--- src/rtl/fetch_unit.sv ---
// fetch_unit: single-outstanding instruction fetch with redirect and in-flight discard.
// Define FETCH_PERF_COUNT_EN to add the perf_fetched/perf_stall counters.
module fetch_unit #(
    parameter logic [63:0] RESET_PC = 64'h0
) (
    input  logic        clock,
    input  logic        reset,
    output logic        icache_read_enable,
    output logic [63:0] icache_address,
    input  logic [31:0] icache_data,
    input  logic        icache_send_enable,
    output logic        icache_jump_reset,
    input  logic        redirect_valid,
    input  logic [63:0] redirect_pc,
    output logic        fetch_valid,
    output logic [31:0] fetch_instr,
    output logic [63:0] fetch_pc,
    input  logic        decode_ready
`ifdef FETCH_PERF_COUNT_EN
    ,
    output logic [63:0] perf_fetched,
    output logic [63:0] perf_stall
`endif
);
    typedef enum logic [1:0] {REQUEST, RELEASE, HOLD} state_t;
    state_t state;
    logic [63:0] pc, req_pc, target, next_req;
    logic discard, consume, hold_out;
    assign target = redirect_pc & ~64'h3;
    assign next_req = redirect_valid ? target : pc;
    assign consume = fetch_valid && decode_ready;
    assign hold_out = fetch_valid && !decode_ready && !redirect_valid;
    assign icache_read_enable = state == REQUEST;
    assign icache_address = req_pc;

    always_ff @(posedge clock) begin
        if (reset) begin
            state <= REQUEST;
            pc <= RESET_PC;
            req_pc <= RESET_PC;
            fetch_valid <= 1'b0;
            fetch_instr <= '0;
            fetch_pc <= '0;
            icache_jump_reset <= 1'b0;
            discard <= 1'b0;
        end else begin
            icache_jump_reset <= 1'b0;
            if (consume) fetch_valid <= 1'b0;
            case (state)
                REQUEST: begin
                    if (icache_send_enable) begin
                        state <= RELEASE;
                        if (discard) begin
                            discard <= 1'b0;
                        end else if (!redirect_valid) begin
                            fetch_valid <= 1'b1;
                            fetch_instr <= icache_data;
                            fetch_pc <= req_pc;
                            pc <= req_pc + 64'd4;
                        end
                    end else if (redirect_valid) begin
                        // The cache still owes a response for req_pc; drop it when it lands.
                        discard <= 1'b1;
                        icache_jump_reset <= 1'b1;
                    end
                end
                RELEASE: begin
                    if (!icache_send_enable) begin
                        state <= hold_out ? HOLD : REQUEST;
                        if (!hold_out) req_pc <= next_req;
                    end
                end
                HOLD: begin
                    if (decode_ready || redirect_valid) begin
                        state <= REQUEST;
                        req_pc <= next_req;
                    end
                end
                default: state <= REQUEST;
            endcase
            if (redirect_valid) begin
                pc <= target;
                fetch_valid <= 1'b0;
            end
        end
    end

`ifdef FETCH_PERF_COUNT_EN
    always_ff @(posedge clock) begin
        if (reset) begin
            perf_fetched <= '0;
            perf_stall <= '0;
        end else begin
            if (consume) perf_fetched <= perf_fetched + 64'd1;
            if (fetch_valid && !decode_ready) perf_stall <= perf_stall + 64'd1;
        end
    end
`endif
endmodule

--- config.mk ---
export PLATFORM = asap7
export DESIGN_NAME = fetch_unit
export DESIGN_NICKNAME = d
export VERILOG_FILES = /design/src/rtl/fetch_unit.sv
export SDC_FILE = /design/constraint.sdc
export NUM_CORES = 1
export LEC_CHECK = 0
export BUFFER_PORTS_ARGS = -buffer_cell BUFx2_ASAP7_75t_R
export CAP_MARGIN = 20
export CORE_AREA = 1.5 1.5 19.6 19.8
export CORNER = BC
export CTS_CLUSTER_SIZE = 20
export DETAILED_ROUTE_END_ITERATION = 12
export DIE_AREA = 0 0 21.1 21.3
export PLACE_DENSITY_LB_ADDON = 0.12
export SLEW_MARGIN = 30
export SYNTH_ARGS = -nofsm -noshare
export SYNTH_HDL_FRONTEND = slang
export SYNTH_SLANG_ARGS = --single-unit
--- constraint.sdc ---
# times in ps, capacitances in fF
create_clock -name clock -period 250 [get_ports clock]
set_clock_uncertainty 10 [all_clocks]
set_input_delay 50 -clock clock [delete_from_list [all_inputs] [get_ports clock]]
set_output_delay 50 -clock clock [all_outputs]
set_load 1 [all_outputs]
--- asap7_excerpts/config.mk ---
# Excerpt of asap7/config.mk
# The design's config.mk overrides what is set with ?=.
export DONT_USE_CELLS          = *x1p*_ASAP7* *xp*_ASAP7*
export DONT_USE_CELLS          += SDF* ICG*
export IO_PLACER_H             ?= M4
export IO_PLACER_V             ?= M5
export MIN_ROUTING_LAYER       ?= M2
export MIN_CLK_ROUTING_LAYER   ?= M4
export MAX_ROUTING_LAYER       ?= M7
--- asap7_excerpts/tech.lef ---
# Excerpt of asap7/lef/asap7_tech_1x_201209.lef
LAYER M2
  TYPE ROUTING ;
  DIRECTION HORIZONTAL ;
  WIDTH 0.018 ;
  PITCH 0.045 0.036 ;
END M2
LAYER M3
  TYPE ROUTING ;
  DIRECTION VERTICAL ;
  PITCH 0.036 ;
  WIDTH 0.018 ;
END M3
LAYER M4
  TYPE ROUTING ;
  DIRECTION HORIZONTAL ;
  PITCH 0.048 ;
  WIDTH 0.024 ;
END M4
LAYER M5
  TYPE ROUTING ;
  DIRECTION VERTICAL ;
  PITCH 0.048 ;
  WIDTH 0.024 ;
END M5
LAYER M6
  TYPE ROUTING ;
  DIRECTION HORIZONTAL ;
  PITCH 0.064 ;
  WIDTH 0.032 ;
END M6
LAYER M7
  TYPE ROUTING ;
  DIRECTION VERTICAL ;
  PITCH 0.064 ;
  WIDTH 0.032 ;
  TYPE ROUTING ;
  DIRECTION VERTICAL ;
END M7
# Excerpt of asap7/lef/asap7sc7p5t_28_R_1x_220121a.lef
SITE asap7sc7p5t
  CLASS CORE ;
  SIZE 0.054 BY 0.270 ;
END asap7sc7p5t
--- asap7_excerpts/setRC.tcl ---
# Excerpt of asap7/setRC.tcl
# kohm/um and fF/um, for estimates until the routed wires are extracted.
set_layer_rc -layer M2 -resistance 4.62311E-02 -capacitance 1.84542E-01
set_layer_rc -layer M3 -resistance 3.63251E-02 -capacitance 1.53955E-01
set_layer_rc -layer M4 -resistance 2.03083E-02 -capacitance 1.89434E-01
set_layer_rc -layer M5 -resistance 1.93005E-02 -capacitance 1.71593E-01
set_layer_rc -layer M6 -resistance 1.18619E-02 -capacitance 1.76146E-01
set_layer_rc -layer M7 -resistance 1.25311E-02 -capacitance 1.47030E-01
set_wire_rc -signal -resistance 3.23151E-02 -capacitance 1.73323E-01
set_wire_rc -clock -resistance 5.13971E-02 -capacitance 1.44549E-01
--- asap7_excerpts/cells.lib ---
/* An excerpt, not the whole library; the values are those that the flow read. It holds, for a
   selection of cell families, the type with the most instances after synthesis of the first run. It
   also covers part of the worst setup path after synthesis of the first run. Some of that path's
   arcs have their delay table, in full. The other tables are samples, cut to their first index
   points. All files have the units and conditions of the first. Everything else is left out. */
/* asap7/lib/NLDM/asap7sc7p5t_AO_RVT_FF_nldm_211120.lib.gz */
library (asap7sc7p5t_AO_RVT_FF_nldm_211120) {
  delay_model : table_lookup;
  capacitive_load_unit (1,ff);
  leakage_power_unit : "1pW";
  time_unit : "1ps";
  voltage_unit : "1V";
  nom_temperature : 0;
  nom_voltage : 0.77;
  operating_conditions (PVT_0P77V_0C) {
    process : 1;
    temperature : 0;
    voltage : 0.77;
  }
  cell (AO21x1_ASAP7_75t_R) {
    area : 0.08748;
    leakage_power () {
      value : 82.0151;
    }
    pin (Y) {
      direction : output;
      function : "(A1 * A2) + (B)";
    }
    pin (A1) {
      direction : input;
      capacitance : 0.620008;
      rise_capacitance : 0.620008;
      fall_capacitance : 0.611597;
    }
    pin (A2) {
      direction : input;
      capacitance : 0.634173;
      rise_capacitance : 0.634173;
      fall_capacitance : 0.634001;
    }
    pin (B) {
      direction : input;
      capacitance : 0.634463;
      rise_capacitance : 0.626818;
      fall_capacitance : 0.634463;
    }
  }
}
/* asap7/lib/NLDM/asap7sc7p5t_INVBUF_RVT_FF_nldm_220122.lib.gz */
library (asap7sc7p5t_INVBUF_RVT_FF_nldm_211120) {
  lu_table_template (delay_template_7x7_x1) {
    variable_1 : input_net_transition;
    variable_2 : total_output_net_capacitance;
  }
  cell (BUFx2_ASAP7_75t_R) {
    area : 0.0729;
    leakage_power () {
      value : 86.9786;
    }
    pin (Y) {
      direction : output;
      function : "A";
    }
    pin (A) {
      direction : input;
      capacitance : 0.577042;
      rise_capacitance : 0.577042;
      fall_capacitance : 0.576706;
    }
  }
  cell (BUFx3_ASAP7_75t_R) {
    area : 0.08748;
    pin (Y) {
      direction : output;
      function : "A";
      timing () {
        related_pin : "A";
        timing_sense : positive_unate;
        timing_type : combinational;
        cell_fall (delay_template_7x7_x1) {
          index_1 ("5, 10, 20, 40, 80, 160, 320");
          index_2 ("1.44, 2.88, 5.76, 11.52, 23.04, 46.08, 92.16");
          values ( \
            "12.1753, 13.7857, 16.5021, 21.2998, 30.376, 48.2728, 83.9723", \
            "13.7892, 15.4008, 18.1104, 22.91, 31.9999, 49.9048, 85.5989", \
            "16.8735, 18.4813, 21.196, 26.0084, 35.091, 52.977, 88.6855", \
            "21.4569, 23.1935, 26.0286, 30.9357, 40.0614, 57.9568, 93.6266", \
            "27.9178, 29.7985, 32.795, 37.8172, 47.0131, 64.9496, 100.498", \
            "36.7644, 38.8452, 42.1467, 47.4446, 56.6964, 74.5096, 110.114", \
            "49.6091, 51.953, 55.6697, 61.3955, 71.0156, 88.8578, 124.479" \
          );
        }
      }
    }
    pin (A) {
      direction : input;
      capacitance : 0.693513;
      rise_capacitance : 0.693366;
      fall_capacitance : 0.693513;
    }
  }
  cell (INVx1_ASAP7_75t_R) {
    area : 0.04374;
    leakage_power () {
      value : 32.6162;
    }
    pin (Y) {
      direction : output;
      function : "!A";
    }
    pin (A) {
      direction : input;
      capacitance : 0.683716;
      rise_capacitance : 0.683678;
      fall_capacitance : 0.683716;
    }
  }
}
/* asap7/lib/NLDM/asap7sc7p5t_OA_RVT_FF_nldm_211120.lib.gz */
library (asap7sc7p5t_OA_RVT_FF_nldm_211120) {
  cell (OA211x2_ASAP7_75t_R) {
    area : 0.11664;
    leakage_power () {
      value : 109.87;
    }
    pin (Y) {
      direction : output;
      function : "(A1 * B * C) + (A2 * B * C)";
    }
    pin (A1) {
      direction : input;
      capacitance : 0.541166;
      rise_capacitance : 0.536639;
      fall_capacitance : 0.541166;
    }
    pin (A2) {
      direction : input;
      capacitance : 0.570419;
      rise_capacitance : 0.570067;
      fall_capacitance : 0.570419;
    }
    pin (B) {
      direction : input;
      capacitance : 0.437017;
      rise_capacitance : 0.437017;
      fall_capacitance : 0.430291;
    }
    pin (C) {
      direction : input;
      capacitance : 0.447261;
      rise_capacitance : 0.447261;
      fall_capacitance : 0.439142;
    }
  }
}
/* asap7/lib/NLDM/asap7sc7p5t_SIMPLE_RVT_FF_nldm_211120.lib.gz */
library (asap7sc7p5t_SIMPLE_RVT_FF_nldm_250407) {
  lu_table_template (delay_template_7x7) {
    variable_1 : input_net_transition;
    variable_2 : total_output_net_capacitance;
  }
  cell (OR4x1_ASAP7_75t_R) {
    area : 0.10206;
    pin (Y) {
      direction : output;
      function : "(A) + (B) + (C) + (D)";
      timing () {
        related_pin : "D";
        timing_sense : positive_unate;
        timing_type : combinational;
        cell_fall (delay_template_7x7) {
          index_1 ("5, 10, 20, 40, 80, 160, 320");
          index_2 ("0.72, 1.44, 2.88, 5.76, 11.52, 23.04, 46.08");
          values ( \
            "25.4774, 28.3551, 33.0621, 40.9857, 55.1036, 82.0395, 135.341", \
            "26.2724, 29.148, 33.85, 41.7729, 55.8902, 82.8226, 136.125", \
            "27.7786, 30.6621, 35.3639, 43.2724, 57.4055, 84.3501, 137.654", \
            "30.1552, 33.0999, 37.8695, 45.8455, 59.9948, 86.9274, 140.229", \
            "33.5614, 36.5843, 41.473, 49.6212, 63.9987, 91.0379, 144.367", \
            "39.403, 42.5948, 47.7187, 56.1561, 70.6351, 97.8213, 151.307", \
            "50.4451, 53.9127, 59.4377, 68.282, 83.3181, 110.779, 164.325" \
          );
        }
      }
    }
    pin (A) {
      direction : input;
      capacitance : 0.65693;
      rise_capacitance : 0.65693;
      fall_capacitance : 0.65538;
    }
    pin (B) {
      direction : input;
      capacitance : 0.613645;
      rise_capacitance : 0.602144;
      fall_capacitance : 0.613645;
    }
    pin (C) {
      direction : input;
      capacitance : 0.612334;
      rise_capacitance : 0.599666;
      fall_capacitance : 0.612334;
    }
    pin (D) {
      direction : input;
      capacitance : 0.630443;
      rise_capacitance : 0.61667;
      fall_capacitance : 0.630443;
    }
  }
}
/* asap7/lib/NLDM/asap7sc7p5t_SEQ_RVT_FF_nldm_220123.lib */
library (asap7sc7p5t_SEQ_RVT_FF_nldm_220123) {
  lu_table_template (delay_template_7x7) {
    variable_1 : input_net_transition;
    variable_2 : total_output_net_capacitance;
  }
  power_lut_template (passive_power_template_7x1) {
    variable_1 : input_transition_time;
  }
  cell (DFFHQNx1_ASAP7_75t_R) {
    area : 0.2916;
    leakage_power () {
      value : 150.698;
    }
    pin (QN) {
      direction : output;
      function : "IQN";
      timing () {
        related_pin : "CLK";
        timing_sense : non_unate;
        timing_type : rising_edge;
        cell_fall (delay_template_7x7) {
          index_1 ("5, 10, 20, 40, 80, 160, 320");
          index_2 ("0.72, 1.44, 2.88, 5.76, 11.52, 23.04, 46.08");
          values ( \
            "32.221, 35.789, 41.5655, 50.4255, 65.2031, 92.4605, 145.878", \
            "33.746, 37.3171, 43.095, 51.954, 66.7169, 93.9906, 147.409", \
            "36.461, 40.0331, 45.8049, 54.6668, 69.46, 96.7046, 150.123", \
            "40.3932, 43.9543, 49.7248, 58.5865, 73.3693, 100.627, 154.045", \
            "45.564, 49.1282, 54.8955, 63.7651, 78.5317, 105.809, 159.231", \
            "52.3004, 55.8437, 61.6145, 70.4879, 85.2735, 112.537, 165.966", \
            "60.604, 64.1543, 69.9242, 78.7897, 93.5819, 120.861, 174.31" \
          );
        }
      }
    }
    pin (CLK) {
      direction : input;
      capacitance : 0.52201;
      rise_capacitance : 0.517449;
      fall_capacitance : 0.52201;
      internal_power () {
        when : "(!D * !QN)";
        fall_power (passive_power_template_7x1) {
          index_1 ("5, 10, 20");
          values ( \
            "0.729938, 0.724046, 0.718802" \
          );
        }
      }
    }
    pin (D) {
      direction : input;
      capacitance : 0.62135;
      rise_capacitance : 0.62135;
      fall_capacitance : 0.619256;
    }
    ff (IQN,IQNN) {
      clocked_on : "CLK";
      next_state : "!D";
    }
  }
}
# Cells and area after synthesis of the first run, for the excerpt's cell types
# synth_cell_usage
lib_cell	count	area_um2
DFFHQNx1	229	66.776
INVx1	189	8.267
OA211x2	176	20.529
AO21x1	137	11.985
BUFx2	110	8.019
OR4x1	28	2.858
BUFx3	1	0.087
other types (22)	380	46.612
total	1250	165.133

# Cell delays on the worst setup path before layout of the first run
# Ideal clock, no wire load.
# synth_launch
path_type	reg2reg
launch_clock_arrival_ps	0.0
# synth_arcs
lib_cell	pins	edges	in_slew_ps	fanout	load_cap_fF	cell_delay_ps
DFFHQNx1	CLK to QN	rise to fall	0.0	5	4.43	44.8
OR5x1	D to Y	fall to fall	32.0	5	3.81	46.4
OR5x1	E to Y	fall to fall	27.2	1	0.69	34.5
BUFx3	A to Y	fall to fall	11.4	8	4.98	17.8
OR3x2	A to Y	fall to fall	11.6	8	5.46	31.6
OR4x1	C to Y	fall to fall	20.5	3	2.65	34.6
OR4x1	D to Y	fall to fall	20.0	1	0.43	26.6
OA211x2	B to Y	fall to fall	8.8	1	0.62	25.1
# synth_capture
arrival_ps	261.4
required_ps	229.9
setup_slack_ps	-31.5

==> summary.md, run 1 <==
| Metric | Value |
|---|---|
| DRT Pass-1 Iters | `6` |
| Via Count | `approximately 14000` |
| Status | `finished with violations` |
| CTS HTree Levels | `1` |
| Final Wtd Congestion | `~0.55` |
| Yosys cell types | `29` |
| Setup TNS | `-28.9 ps` |
| Largest family of logic cells by synthesized area | `compound AO/OA/AOI/OAI gates` |
| Final ANT Viol Nets | `0` |
| Clk buf depth | `3` |
| Total power | `roughly 3.4 mW` |
| Endpoints failing setup | `14` |
| Layout Utilization | `0.646` |
| Dominant cell type by area after synthesis | `DFFHQNx1` |
| Worst skew pair latency | `between 70 and 80 ps` |
| Share of cells above drive strength 1 | `0.498` |
| Max-cap check violation count | `0` |
| Synth Flop Type | `DFFHQNx1` |
| DRT M2 WL | `1610 µm` |
| CP Class | `reg -> reg` |
| DP Wirelength | `between 2000 and 3000 µm` |
| Area delta synth->final | `27.6%` |
| Fin. Hold Viols | `0` |
| Final Cycle Share | `1.02` |
| Top-area cell type share of the netlist area | `0.404` |
| Syn_nets | `1351` |
| Simple-gate share of the synthesized area | `0.119` |
| Worst setup EP type | `register` |
| IO Count | `264` |
| Final worst-path setup slack | `-5.12 ps` |
| Critical Path RT | `309 ps` |
| Clk slew on worst S/H paths | `13 ps` |
| DR iter-0 viols | `264` |
| Top cell by count, worst path | `OR4x1` |
| Critical Path AT | `314 ps` |
| First-pass GRT wire length | `6550 µm` |
| Buffers on Ports | `between 200 and 300` |
| Die extent in y | `around 21 µm` |
| Largest net degree at the start of global routing | `54` |
| Yosys warns | `1` |
| Gr ovfl total | `0` |
| Number of remaining DRC errors | `0` |
| Synthesized flop and latch total | `229` |
| Inst Count DP | `approximately 1600` |
| Clock sink total | `229` |
| Max stage delay on crit path | `42 ps` |
| Worst-Margin Slew | `109 ps` |
| Adder-Cell Fraction of Synth Area | `0` |
| Row Count | `67` |
| Post-synthesis sequential area ratio | `0.404` |
| Gr usage total | `0.109` |
| Cell chain of the critical path | `OR4x1, OR5x1, OR3x2, OR4x1, OR4x1, OA211x2` |
| Num CTS Buffers | `28` |
| Post-layout minimum cycle time | `between 200 and 300 ps` |
| Die Width | `about 21 µm` |
| Worst Setup Start Kind | `register` |
| FMAX | `3920 MHz` |
| Final Max Tran Viols | `0` |
| M3 wire len | `2020 µm` |
| CP bufs+invs | `0` |
| Final #Nets | `1810` |
| Top cell family by delay on the critical path | `simple AND/OR/NAND/NOR gates` |
| Post-Layout Cell Count | `1860` |
| Total routed wirelength | `4220 µm` |
| WL/cell | `2.27 µm` |
| Max_slew headroom | `0.658` |
| Top cells by area, synth | `DFFHQNx1, OA211x2, AO21x1` |
| CTS tree | `done` |
| Worst Hold Class | `in -> reg` |
| Wire length on M4 | `399 µm` |
| Via density | `about 7.3` |
| RSZ-0062 raised after global routing | `yes` |
| XOR/XNOR Fraction of Synth Area | `0.0343` |
| Starting density of the core | `0.506` |
| Synthesized cell area | `165 µm²` |
| Maximum fanout along the worst path | `5` |
| Pleak | `about 130 nW` |
| Number of diodes | `0` |
| Peak VDD IR | `5390 µV` |
| Avg Synthesized Cell Area | `0.132 µm²` |
| Compound-Gate Fraction of Synth Area | `0.342` |
| Slowest CP cell | `OR5x1` |
| Async S/R FF share, synth | `0` |
| Violations in the final reports | `setup timing` |
| PD cells | `16300 nW/µm²` |
| Total core area | `326 µm²` |
| Vias in the first global route | `approximately 13000` |
| Die footprint | `449 µm²` |
| Gate Count Post-Synth | `1250` |
| Root buf cell | `BUFx4` |
[Yosys cell counts, types with 20 or more instances]
library cell,count
DFFHQNx1,229
INVx1,189
OA211x2,176
AO21x1,137
BUFx2,110
NAND2x1,68
AOI211x1,63
OR3x1,40
XNOR2x2,32
OR4x1,28
OR2x2,25
AOI221x1,21
AOI21x1,20
NOR2x1,20
[area by class of cell]
| type | count | area [µm²] |
|---|---|---|
| clock buffer | 47 | 7.23 |
| fill | 1803 | 116 |
| multi-input combinational | 719 | 81.9 |
| timing repair buffer | 542 | 42.6 |
| tap | 134 | 3.91 |
| sequential | 229 | 66.8 |
| inverter | 189 | 8.30 |
[sequential cells by signal (all words and copies together), names as in the netlist]
signal and flops:
fetch_valid 1, pc 64, state 2, fetch_pc 64, icache_address 64, discard 1, icache_jump_reset 1, fetch_instr 32
[worst register-to-register path: stages (launching register included)]
cell	delay [ps]
DFFHQNx1	38
OR4x1	36
OR5x1	42
OR3x2	37
OR4x1	36
OR4x1	27
OA211x2	26
[metrics by stage]
| stage | setup WS, ps | cell area [µm²] | hold slack [ps] |
|---|---|---|---|
| after floorplan | -21.3 | 165 | 29.2 |
| after global placement | -3.94 | 190 | 30.7 |
| after detailed placement | -5.77 | 190 | 30.9 |
| after CTS | -4.99 | 210 | 1.81 |
| after global routing | -10.1 | 211 | 0.202 |
| final | -5.12 | 211 | 5.19 |
[power breakdown]
| part | leakage, nW | switching (mW) | internal, mW |
|---|---|---|---|
| logic | 90.8 | 0.312 | 0.342 |
| registers | 37.2 | 0.0434 | 1.50 |
| clock network | 6.15 | 0.511 | 0.725 |
| total | 134 | 0.866 | 2.57 |
[cell families after synthesis]
family / count (synthesis)
AOI/OAI and AO/OA: 469
xor gates and xnor gates: 35
buffers and inverters: 302
DFF: 229
and+or+nand+nor: 215
[layout by cell type (no fill, tap or decap), types with 3 or more instances in the layout]
master,count
OR2x2,24
OA211x2,176
BUFx8,26
AOI221x1,21
AO221x1,9
XNOR2x2,32
NOR2x1,20
OR4x1,28
OR3x2,3
AOI211x1,63
INVx1,187
AND3x1,10
BUFx12,3
BUFx4f,5
OR3x1,39
BUFx2,434
OA21x2,18
XNOR2x1,3
BUFx4,3
NAND2x1,67
BUFx3,93
BUFx6f,24
AO32x1,3
AO21x1,137
OAI21x1,19
DFFHQNx1,229
OR5x1,7
AO222x2,3
AOI21x1,20
AND2x2,10
[layer usage]
layer / part of all wire / global-route usage / vias to the layer above
M1: - / - / 5295
M2: 0.38 / 0.250 / 7352
M4: 0.095 / 0.0265 / 193
M3: 0.48 / 0.224 / 818
M6: 0 / 0 / 0
M5: 0.045 / 0.0291 / 2
M7: 0 / 0 / -
[repair_timing]
item,CTS,global route
endpoints found under the hold margin,153,1
gates cloned,1,0
pin swaps,11,10
setup buffers,4,4
setup endpoints to repair,16,35
hold buffers,165,1
resized for setup,1,3
[final timing paths]
path                                        start                        end  slack (ps)  depth (start not counted)
hold / removal                     redirect_pc[5]         pc[5]$_SDFFE_PP0P_           5                          5
setup / recovery  icache_address[14]$_SDFFE_PP0P_        pc[56]$_SDFFE_PP0P_          -5                          6
hold reg to reg         fetch_pc[58]$_SDFFE_PP0P_  fetch_pc[58]$_SDFFE_PP0P_          31                          1
setup reg to reg  icache_address[14]$_SDFFE_PP0P_        pc[56]$_SDFFE_PP0P_          -5                          6
(Power assumes the default switching activity.)
==> run 2, diff against run 1 <==
==> constraint.sdc (replaced) <==
# times in ps, capacitances in fF
create_clock -name clock -period 250 [get_ports clock]
set_clock_uncertainty 10 [all_clocks]
set_input_delay 12.5 -clock clock [delete_from_list [all_inputs] [get_ports clock]]
set_output_delay 12.5 -clock clock [all_outputs]
set_load 1 [all_outputs]
==> run 2 against run 1 <==
The flow still finishes with violations (setup timing). Flip-flop and latch count did not move. Non-clock buffer count up 337. Via count rose by 13%. Clock power fell by 14%. Worst hold slack got worse by 1.9 ps. Design area grew 11%. Register-to-register slack worse by 2 ps. Total power shrank 1.1%. Routed wire length increased by 12%. Largest power group unchanged.
==> summary.md, run 2 (synthesized netlist as in run 1, its figures left out) <==
| Metric | Value |
|---|---|
| Pleak | `150 nW (+12%)` |
| DRT Pass-1 Iters | `4 (-2)` |
| Worst Setup Start Kind | `register` |
| Setup TNS | `-75.7 ps (-46.9 ps)` |
| Gr usage total | `0.115 (+0.00558)` |
| Buffers on Ports | `261 (unchanged)` |
| Largest net degree at the start of global routing | `76 (+41%)` |
| FF-to-FF Start | `icache_address[11]$_SDFFE_PP0P_` |
| R2R setup slack | `-8 ps (-2 ps)` |
| Clk buf depth | `3 (unchanged)` |
| Fin. Hold Viols | `0 (unchanged)` |
| Worst Hold Class | `in -> reg` |
| Final #Nets | `2146 (+19%)` |
| Most frequent cells in the layout | `BUFx2, DFFHQNx1, INVx1, OA211x2, AO21x1` |
| Starting density of the core | `0.506 (unchanged)` |
| Share of cells above drive strength 1 | `0.581 (+0.0826)` |
| CTS HTree Levels | `1 (unchanged)` |
| Die Width | `21.1 µm (unchanged)` |
| DP Wirelength | `2870 µm (-1.1%)` |
| Total power | `3.40 mW (-1.1%)` |
| Worst r2r path cells | `7 (+1)` |
| WL/cell | `2.15 µm (-5.2%)` |
| RSZ-0062 raised after global routing | `yes` |
| DRT M2 WL | `1700 µm (+5.7%)` |
| Final ANT Viol Nets | `0 (unchanged)` |
| Hold_sp | `redirect_pc[48]` |
| Endpoints failing setup | `22 (+8)` |
| Max_slew headroom | `0.443 (-0.215)` |
| Dpl ws | `-25.2 ps (-19.4 ps)` |
| FMAX | `3880 MHz (-0.97%)` |
| Number of remaining DRC errors | `0 (unchanged)` |
| WHS Path Cells | `7 (+2)` |
| Register Area | `66.8 µm² (about the same)` |
| Number of diodes | `0 (unchanged)` |
| Vias in the first global route | `13700 (+8.1%)` |
| Cell chain of the critical path | `OR4x1, OR5x1, OR3x2, OR3x1, BUFx3, XNOR2x2, AOI221x1` |
| First-pass GRT wire length | `6940 µm (+6.0%)` |
| Final Wtd Congestion | `0.562 (+1.6%)` |
| Status | `finished with violations` |
| Die footprint | `449 µm² (unchanged)` |
| Via Count | `15500 (+13%)` |
| Die extent in y | `21.3 µm (unchanged)` |
| Clock sink total | `229 (unchanged)` |
| IO Count | `264 (unchanged)` |
| Reg2reg end | `pc[47]$_SDFFE_PP0P_` |
| Final worst-path setup slack | `-7.61 ps (-2.49 ps)` |
| Clk slew on worst S/H paths | `13 ps (about the same)` |
| CTS tree | `done` |
| DR iter-0 viols | `418 (+58%)` |
| Total core area | `326 µm² (unchanged)` |
| Worst skew pair latency | `74 ps (-2 ps)` |
| Peak VDD IR | `4960 µV (-8.0%)` |
| Commonest non-fill, non-tap cell in the layout | `BUFx2` |
| Final Cycle Share | `1.03 (+0.00995)` |
| Worst setup EP type | `register` |
| Slowest CP cell | `OR5x1` |
| Max-cap check violation count | `0 (unchanged)` |
| PD cells | `14500 nW/µm² (-11%)` |
| Critical Path RT | `296 ps (-13 ps)` |
| Violations in the final reports | `setup timing` |
| Num CTS Buffers | `27 (-3.6%)` |
| Critical Path AT | `304 ps (-10 ps)` |
| Worst-Margin Slew | `178 ps (+68.7 ps)` |
| Post-layout minimum cycle time | `258 ps (+2.49 ps)` |
| Max stage delay on crit path | `42 ps (about the same)` |
| Layout Utilization | `0.717 (+0.0710)` |
| Root buf cell | `BUFx4` |
| Via density | `7.06 (-3.9%)` |
| Final Max Tran Viols | `0 (unchanged)` |
| M3 wire len | `2370 µm (+17%)` |
| Fillers | `1600 (-11%)` |
| Wire length on M4 | `470 µm (+18%)` |
| Row Count | `67 (unchanged)` |
| Total routed wirelength | `4710 µm (+12%)` |
| Area delta synth->final | `41.6%` |
| Gr ovfl total | `0 (unchanged)` |
| Worst hold endpoint | `pc[48]$_SDFFE_PP0P_` |
| Multi-input logic area | `82.1 µm² (+0.16%)` |
| Maximum fanout along the worst path | `8 (+3)` |
| CP Class | `reg -> reg` |
run 2: cell count changes in the layout (fill, tap and decap cells not counted), sizes merged:
cell	change
BUF	+333
run 2: final cells by class:
cell class              instances  share of cell area
multi-input cells             719               0.351
repair buffers                879               0.286
flip-flops and latches        229               0.286
inverters                     189              0.0355
clock buffers                  43              0.0256
well taps                     134              0.0167
run 2: per-layer routing:
metal / track usage / vias up / part of all wire
M1: - / 5963 / -
M2: 0.263 / 8260 / 0.36
M4: 0.0289 / 198 / 0.10
M7: 0 / - / 0
M3: 0.237 / 1052 / 0.50
M5: 0.0267 / 2 / 0.038
M6: 0 / 0 / 0
run 2: how the worst max path moves through the flow:
stage | endpoint | slack, ps | from
final | pc[47]$_SDFFE_PP0P_ | -8 | icache_address[11]$_SDFFE_PP0P_
after global routing | pc[50]$_SDFFE_PP0P_ | -13 | icache_address[11]$_SDFFE_PP0P_
after CTS | pc[47]$_SDFFE_PP0P_ | -10 | icache_address[6]$_SDFFE_PP0P_
after detailed placement | pc[19]$_SDFFE_PP0P_ | -25 | icache_address[6]$_SDFFE_PP0P_
after global placement | pc[19]$_SDFFE_PP0P_ | -21 | icache_address[6]$_SDFFE_PP0P_
after floorplan | pc[56]$_SDFFE_PP0P_ | -21 | icache_address[2]$_SDFFE_PP0P_
run 2: per-stage QoR:
step           instances  hold WS (ps)  cell area [µm²]
6_report            2193          3.29              234
5_1_grt             2193         0.999              234
4_1_cts             2024         -40.6              221
3_5_place_dp        1632          22.7              189
3_3_place_gp        1632          22.2              189
2_1_floorplan       1250          2.51              165
run 2: where the power goes:
part           internal [mW]  switching [mW]
combinational          0.432           0.347
clock                  0.575           0.498
sequential              1.50          0.0450
total                   2.51           0.890
run 2: timing repair:
item | in CTS | in global routing
resized for setup | 11 | 5
setup buffers | 10 | 3
hold buffers | 338 | 166
endpoints found under the setup margin | 46 | 43
hold endpoints to repair | 180 | 111
gates cloned | 1 | 0
pin swaps | 23 | 14
run 2: critical path, delay by kind of cell (launching register included):
family	cells	cell delay [ps]
XOR/XNOR	1	18
AND/OR/NAND/NOR	4	144
flip-flops	1	39
buffers and inverters	1	15
AO/OA/AOI/OAI	1	11
==> run 3, diff against run 2 <==
Settings changed: CORE_AREA 1.5 1.5 19.6 19.8 to 1.5 1.5 19.5 19.7, CTS_BUF_LIST set to BUFx8_ASAP7_75t_R, DIE_AREA 0 0 21.1 21.3 to 0 0 21 21.2.
==> run 3 against run 2 <==
The run still ends with setup timing unresolved. Critical path depth stayed put. Flip-flop and latch count stayed put. Die area is 0.94% lower. Design area is 3.2% lower. Critical path type unchanged. Clock power is 18% higher. Core utilization is 1.1 points lower. Global-route usage is 0.39 points higher. Combinational power is 5.1% lower. Worst hold slack worse by 0.55 ps. Final cell count is 5.6% lower.
==> summary.md, run 3 (synthesized netlist as in run 1, its figures left out) <==
| Metric | Value |
|---|---|
| Final Cycle Share | `1.03 (about the same)` |
| PD cells | `15600 nW/µm² (+7.7%)` |
| Endpoints failing setup | `17 (-23%)` |
| Clock sink total | `229 (unchanged)` |
| Final Wtd Congestion | `0.553 (-1.5%)` |
| RSZ-0062 raised after global routing | `yes` |
| Status | `finished with violations` |
| Worst r2r path cells | `7 (unchanged)` |
| Gr usage total | `0.118 (+0.00387)` |
| Total power | `3.54 mW (+4.2%)` |
| Worst-Margin Slew | `225 ps (+47.3 ps)` |
| DR iter-0 viols | `337 (-19%)` |
| M3 wire len | `2210 µm (-6.7%)` |
| Final worst-path setup slack | `-7.79 ps (-0.178 ps)` |
| Via density | `7.26 (+2.8%)` |
| Critical Path AT | `297 ps (-6 ps)` |
| Worst Setup Start Kind | `register` |
| Worst skew pair latency | `63 ps (-10 ps)` |
| Pleak | `145 nW (-3.1%)` |
| Inst Count DP | `1635 (+0.18%)` |
| Final ANT Viol Nets | `0 (unchanged)` |
| Num CTS Buffers | `28 (+3.7%)` |
| WHS Path Cells | `6 (-1)` |
| DP Wirelength | `3040 µm (+5.7%)` |
| Most frequent cells in the layout | `BUFx2, DFFHQNx1, INVx1, OA211x2, AO21x1` |
| CTS HTree Levels | `1 (unchanged)` |
| Peak VDD IR | `4670 µV (-5.9%)` |
| Die footprint | `445 µm² (-0.94%)` |
| Root buf cell | `BUFx8` |
| Max-cap check violation count | `0 (unchanged)` |
| Worst setup EP type | `register` |
| Critical Path RT | `290 ps (-7 ps)` |
| Violations in the final reports | `setup timing` |
| Worst Hold Class | `in -> reg` |
| CP Class | `reg -> reg` |
| Placed Area | `190 µm² (+0.42%)` |
| Fin. Hold Viols | `0 (unchanged)` |
| Row Count | `66 (-1.5%)` |
| Setup TNS | `-50.9 ps (+24.8 ps)` |
| Worst hold endpoint | `fetch_valid$_SDFF_PP0_` |
| Hold_sp | `redirect_valid` |
| Die extent in y | `21.2 µm (-0.47%)` |
| DRT M2 WL | `1740 µm (+2.7%)` |
| Die Width | `21 µm (-0.47%)` |
| Max_slew headroom | `0.296 (-0.148)` |
| First-pass GRT wire length | `7010 µm (+1.0%)` |
| R2R setup slack | `-8 ps (about the same)` |
| Final instance area | `226 µm² (-3.2%)` |
| IO Count | `264 (unchanged)` |
| Via Count | `15000 (-3.0%)` |
| Area delta synth->final | `37.0%` |
| Gr ovfl total | `0 (unchanged)` |
| Buffers on Ports | `261 (unchanged)` |
| Commonest non-fill, non-tap cell in the layout | `BUFx2` |
| Reg2reg end | `pc[42]$_SDFFE_PP0P_` |
| Number of remaining DRC errors | `0 (unchanged)` |
| Total core area | `320 µm² (-1.8%)` |
| Post-Layout Cell Count | `2070 (-5.6%)` |
| Post-layout minimum cycle time | `258 ps (+0.178 ps)` |
| Clk buf depth | `3 (unchanged)` |
| FF-to-FF Start | `icache_address[5]$_SDFFE_PP0P_` |
| Share of cells above drive strength 1 | `0.551 (-0.0303)` |
| DRT Pass-1 Iters | `4 (unchanged)` |
| Total routed wirelength | `4660 µm (-1.1%)` |
| Largest net degree at the start of global routing | `89 (+17%)` |
| Clk slew on worst S/H paths | `12 ps (about the same)` |
| Final #Nets | `2021 (-5.8%)` |
| FMAX | `3880 MHz (about the same)` |
| Maximum fanout along the worst path | `7 (-1)` |
| Starting density of the core | `0.515 (+0.00921)` |
| Final Max Tran Viols | `0 (unchanged)` |
| Number of diodes | `0 (unchanged)` |
| CTS tree | `done` |
| Vias in the first global route | `13500 (-1.8%)` |
| WL/cell | `2.25 µm (+4.8%)` |
| Wire length on M4 | `572 µm (+22%)` |
-- run 3: cell types whose count changed in the layout (fill, tap and decap cells not counted), sizes merged --
cell and change:
BUF -128, INV +7
-- run 3: worst max-delay path by stage --
stage	endpoint	cells after the start	slack (ps)	startpoint
floorplan	pc[56]$_SDFFE_PP0P_	7	-21	icache_address[2]$_SDFFE_PP0P_
global placement	pc[43]$_SDFFE_PP0P_	7	-12	icache_address[6]$_SDFFE_PP0P_
detailed placement	pc[43]$_SDFFE_PP0P_	7	-15	icache_address[13]$_SDFFE_PP0P_
CTS	pc[33]$_SDFFE_PP0P_	7	-9	icache_address[6]$_SDFFE_PP0P_
global route	pc[33]$_SDFFE_PP0P_	7	-12	icache_address[5]$_SDFFE_PP0P_
finish	pc[42]$_SDFFE_PP0P_	7	-8	icache_address[5]$_SDFFE_PP0P_
-- run 3: area by class of cell --
type	count	area [µm²]
flip-flops and latches	229	66.8
fillers	1627	94.1
repair buffers	753	58.0
clock inverters	7	0.321
clock buffers	41	7.17
inverters	189	8.30
multi-input cells	719	81.9
well taps	132	3.85
-- run 3: where the power goes --
part	switching, mW	internal [mW]	total [mW]	leakage, nW
clock network	0.515	0.741	1.26	6.37
registers	0.0446	1.50	1.54	37.2
logic	0.339	0.401	0.740	101
-- run 3: what timing repair did --
action	in CTS	in global routing
hold buffers	339	37
hold endpoints to repair	164	37
pin swaps	16	11
gates resized for setup	4	4
setup buffers	7	5
setup endpoints to repair	30	37
-- run 3: layer usage --
| metal | vias to the layer above | share of wire | GRT usage |
|---|---|---|---|
| M5 | 2 | 0.029 | 0.0228 |
| M7 | - | 0 | 0 |
| M4 | 165 | 0.12 | 0.0319 |
| M1 | 5719 | - | - |
| M3 | 1025 | 0.47 | 0.231 |
| M6 | 0 | 0.00086 | 0 |
| M2 | 8107 | 0.37 | 0.292 |
-- run 3: stage by stage --
stage	hold WS (ps)	setup WS (ps)	utilization
3_5_place_dp	18.8	-14.5	0.593
6_report	2.74	-7.79	0.706
4_1_cts	-16.9	-8.54	0.697
5_1_grt	0.144	-12.2	0.706
2_1_floorplan	2.51	-21.3	-
3_3_place_gp	18.3	-12.1	0.593
-- run 3: critical path, stage by stage, from the launching register on --
cell	delay (ps)
DFFHQNx1	37
OR5x1	38
OR5x2	44
OR3x2	35
BUFx6f	19
OR3x1	25
XNOR2x2	21
AOI221x1	11
